<file path="src/rtl/gnrl_sync_fifo.sv">
// gnrl_sync_fifo: single-clock valid/ready FIFO used between pipeline stages.
// Output data is always read from storage, so the data path is cut between
// writer and reader (no fall-through when empty, no pass-through when full).
//
// Ports:
//   clk, rst_n   clock (rising edge), asynchronous active-low reset
//   flush        synchronous clear of pointers and count; same-cycle push/pop dropped
//   i_valid      writer presents i_data
//   i_ready      FIFO can accept (not full); push = i_valid & i_ready
//   i_data       write data
//   o_valid      head entry valid (not empty); pop = o_valid & o_ready
//   o_ready      reader accepts head entry
//   o_data       head entry data (don't-care while o_valid = 0)
//   count        occupied entries, 0..DEPTH
module gnrl_sync_fifo #(
  parameter int unsigned WIDTH = 32,
  parameter int unsigned DEPTH = 4,
  localparam int unsigned AW   = $clog2(DEPTH)
) (
  input  logic             clk,
  input  logic             rst_n,
  input  logic             flush,
  input  logic             i_valid,
  output logic             i_ready,
  input  logic [WIDTH-1:0] i_data,
  output logic             o_valid,
  input  logic             o_ready,
  output logic [WIDTH-1:0] o_data,
  output logic [AW:0]      count
);

  localparam int unsigned PTR_W = AW + 1;

  logic [WIDTH-1:0] mem [DEPTH];
  logic [PTR_W-1:0] wr_ptr;
  logic [PTR_W-1:0] rd_ptr;
  logic [AW-1:0]    wr_idx;
  logic [AW-1:0]    rd_idx;
  logic             empty;
  logic             full;
  logic             push;
  logic             pop;

  // Status derived only from registered pointers; MSB is the wrap bit.
  assign wr_idx  = wr_ptr[AW-1:0];
  assign rd_idx  = rd_ptr[AW-1:0];
  assign empty   = (wr_ptr == rd_ptr);
  assign full    = (wr_idx == rd_idx) && (wr_ptr[AW] != rd_ptr[AW]);
  assign i_ready = !full;
  assign o_valid = !empty;
  assign o_data  = mem[rd_idx];
  assign push    = i_valid && !full;
  assign pop     = o_ready && !empty;

  // Storage: load-enable flops without reset; a flushed push is not stored.
  always_ff @(posedge clk) begin
    if (push && !flush) begin
      mem[wr_idx] <= i_data;
    end
  end

  // Control state: pointers and occupancy.
  always_ff @(posedge clk or negedge rst_n) begin
    if (!rst_n) begin
      wr_ptr <= '0;
      rd_ptr <= '0;
      count  <= '0;
    end else if (flush) begin
      wr_ptr <= '0;
      rd_ptr <= '0;
      count  <= '0;
    end else begin
      if (push) begin
        wr_ptr <= wr_ptr + PTR_W'(1);
      end
      if (pop) begin
        rd_ptr <= rd_ptr + PTR_W'(1);
      end
      unique case ({push, pop})
        2'b10:   count <= count + PTR_W'(1);
        2'b01:   count <= count - PTR_W'(1);
        default: count <= count;
      endcase
    end
  end

endmodule

</file>
<file path="config.mk">
export PLATFORM = ihp-sg13g2
export DESIGN_NAME = gnrl_sync_fifo
export DESIGN_NICKNAME = d
export VERILOG_FILES = /design/src/rtl/gnrl_sync_fifo.sv
export SDC_FILE = /design/constraint.sdc
export NUM_CORES = 1
export LEC_CHECK = 0
export ABC_AREA = 1
export BUFFER_PORTS_ARGS = -buffer_cell sg13g2_buf_4
export CAP_MARGIN = 40
export CELL_PAD_IN_SITES_DETAIL_PLACEMENT = 1
export CELL_PAD_IN_SITES_GLOBAL_PLACEMENT = 1
export CORE_ASPECT_RATIO = 0.6
export CORE_MARGIN = 24
export CORE_UTILIZATION = 30
export CTS_BUF_LIST = sg13g2_buf_8
export DETAILED_ROUTE_END_ITERATION = 7
export GPL_TIMING_DRIVEN = 0
export PLACE_DENSITY = 0.56
export SKIP_LAST_GASP = 1
export SLEW_MARGIN = 25
export SYNTH_ARGS = -nofsm -noshare
export SYNTH_HDL_FRONTEND = slang
export SYNTH_SLANG_ARGS = --single-unit
</file>
<file path="constraint.sdc">
create_clock -name clk -period 2.6 [get_ports clk]
set_input_delay 0.26 -clock clk [delete_from_list [all_inputs] [get_ports clk]]
set_output_delay 0.26 -clock clk [all_outputs]
set_load 0.05 [all_outputs]
</file>
==> results.toml <==
[final_layout]
area_delta_synth_final_pct = 30.2
antennaDiodeCount = 0
fin_nets = 995
layout-drive-gt1-share_pct = 16.1

[setup_path]
cp.required_ns = 2.77
cp_data_arrival_time_ns = 2.50
crit_type = "flop to flop"
path_max_fanout = 8
cp_cell_sequence = "buf_8, buf_1, xnor2_1, nand3_1, nand2_2, nor2_2, nand3_1, buf_4, buf_16, buf_1, buf_8, buf_1, nand2_1, o21ai_1"
start_kind = "flop"
cpPeakStageDelay_ns = 0.34
critPathSlowestCell = "buf_1"
cp_common_cell = "buf_1"
rrSetupSlack_ns = 0.26
endpoint_kind = "flop"

[clock_network]
clock_latency_ns = 0.31
clk_pin_slew_ns = 0.03
clk_root_buffer_cell = "buf_8"
clock_sinks = 137
cts_made_buffers = 49
postCtsSetupBuffers = 0
cts-resized-gates = 0
htreeDepth = 5
cts_max_path_buffers = 3
hold_buffers = 0
cts_tree = "built"

[synth]
synth_area_leaders = "dfrbpq_1, o21ai_1, nand2_1, buf_16, a22oi_1"
synth_cells = 663
synth_area_um2 = 11600
synth_compound_area_share_pct = 18.4
synth-simple-area-share_pct = 13.0
yosys_warnings = 1
yosysTopAreaCell = "dfrbpq_1"
ys_seq_area_share_pct = 57.9
synth.most_common_cell = "o21ai_1"
synth.avg_cell_area_um2 = 17.5
synth_top_flop_cell = "dfrbpq_1"
yosysTopAreaCellShare_pct = 57.9
synth_comb_area_leader = "compound AO/OA/AOI/OAI gates"
synth_seq_cells = 137
synth_xor_area_share_pct = 0.626
synthTopCellsByCount = "o21ai_1, nand2_1, dfrbpq_1, inv_1, nor2_1"
synthMuxAreaShare_pct = 0.157
yosysUniqueCellTypes = 22

[die]
die_h_um = 200
chipWidth_um = 302
initial_core_util_pct = 31.0
die-area_um2 = 60400
taps = 0
rows = 39
coreArea_um2 = 37400
boundaryPins = 74

[sta]
drv_slew = 0
tightest_slew_ns = 0.435
worst_slack_ns = 0.265
relSlewSlack_pct = 82.7
fin_crit_sh_pct = 89.8
fmaxAchievable_mhz = 428
min_period_ns = 2.34
fin_tns_setup_ns = 0
skew_ns = 0.00556
drv_fanout = 1
setup_violations = 0
hold_viol_final = 0
rsz0062_at_grt = "false"

[placed_design]
gp_congestion = 0.458
portBuffers = 72
place_ws_ns = 0.197
dp_hpwl_um = 24000

[routing]
ant_nets = 0
viasPerCell = 5.51
wl_per_cell_um = 31.5
drt_iter0_drc = 216
drtPass1Iterations = 4
drcViolationCount = 0
vias = 5321
wl_um = 30400

[pwr]
total_power_w = 0.00697
vdd_drop_max_mv = 13.0
power.density_nw_per_um2 = 462
power.leakage_nw = 1400

[outcome]
violations = "fanout limit"
status = "finished with violations"

[global_routing]
grt_pass1_wl_um = 45600
grt_pass1_vias = 5972
grt_overflow_total = 0
grt_max_degree = 17
antenna_found_initial = 0
track_usage_pct = 6.82

[run]
cap_violations = 0

[hold_path]
worst_hold_path_type = "input port to async pin"
flip-flops by register name, summed over array words and instances (netlist names):
signal and flops:
count 3, mem 128, rd_ptr 3, wr_ptr 3
routing by layer:
layer / track usage [%] / wire, um
Metal2: 15.0 / 15300
Metal3: 12.4 / 14900
Metal4: 0.0360 / 158
Metal5: 0 / 0
critical path, delay by kind of cell, from the launching register on:
kind            cells  cell delay, ns
buf+inv             7            1.22
xor+xnor            1            0.21
flops               1            0.18
simple gates        5            0.53
compound gates      1            0.05
stage by stage:
| stage | std cells | hold WS [ns] | instance area, um^2 | util, % |
|---|---|---|---|---|
| after CTS | 965 | 0.113 | 15100 | 40.4 |
| after global routing | 965 | 0.0975 | 15100 | 40.4 |
| after detailed placement | 907 | 0.282 | 13900 | 37.2 |
| final | 965 | 0.134 | 15100 | 40.4 |
| after floorplan | 790 | 0.267 | 12500 | - |
| after global placement | 862 | 0.278 | 13600 | 36.3 |
report_power, final:
group / total [W] / switching [W] / internal (W)
sequential: 0.00368 / 0.000169 / 0.00351
combinational: 0.00119 / 0.000748 / 0.000442
clock: 0.00210 / 0.000710 / 0.00139
total: 0.00697 / 0.00163 / 0.00534
area by class of cell:
| cell class | instances | area, um^2 |
|---|---|---|
| Fill cell | 2593 | 22300 |
| Sequential cell | 137 | 6710 |
| Clock inverter | 9 | 49.0 |
| Clock buffer | 49 | 1160 |
| Timing Repair Buffer | 117 | 1370 |
| Inverter | 41 | 223 |
| Buffer | 47 | 913 |
| Multi-Input combinational cell | 437 | 3740 |
| Tie cell | 128 | 929 |
worst paths after layout:
path | start | end | depth (start not counted)
worst max register to register | rd_ptr[0] | mem[2][18] | 14
worst min register to register | mem[3][19] | mem[3][19] | 2
worst min-delay path | rst_n | wr_ptr[1] | 1
min in group clk | i_data[13] | mem[0][13] | 3
worst max-delay path | rd_ptr[0] | mem[2][18] | 14
max in group asynchronous | rst_n | rd_ptr[1] | 2
cells in the final DEF, fill, tap and decap left out:
| master | count |
|---|---|
| a21oi_1 | 3 |
| a22oi_1 | 32 |
| buf_1 | 61 |
| buf_16 | 8 |
| buf_4 | 84 |
| buf_8 | 60 |
| dfrbpq_1 | 137 |
| inv_1 | 50 |
| mux2_1 | 1 |
| nand2_1 | 142 |
| nand2_2 | 1 |
| nand2b_1 | 1 |
| nand3_1 | 10 |
| nor2_1 | 41 |
| nor2_2 | 1 |
| nor2b_1 | 2 |
| nor3_1 | 3 |
| nor3_2 | 1 |
| o21ai_1 | 194 |
| tiehi | 128 |
| xnor2_1 | 4 |
| xor2_1 | 1 |
cells by family (layout without fill, tap and decap cells):
group | count (synthesis) | in the layout
and+or+nand+nor | 202 | 202
AOI/OAI and AO/OA | 229 | 229
other | 1 | 128
muxes | 1 | 1
buffers and inverters | 88 | 263
xor gates and xnor gates | 5 | 5
DFF | 137 | 137
No activity file was read; power rests on OpenSTA's default activity.
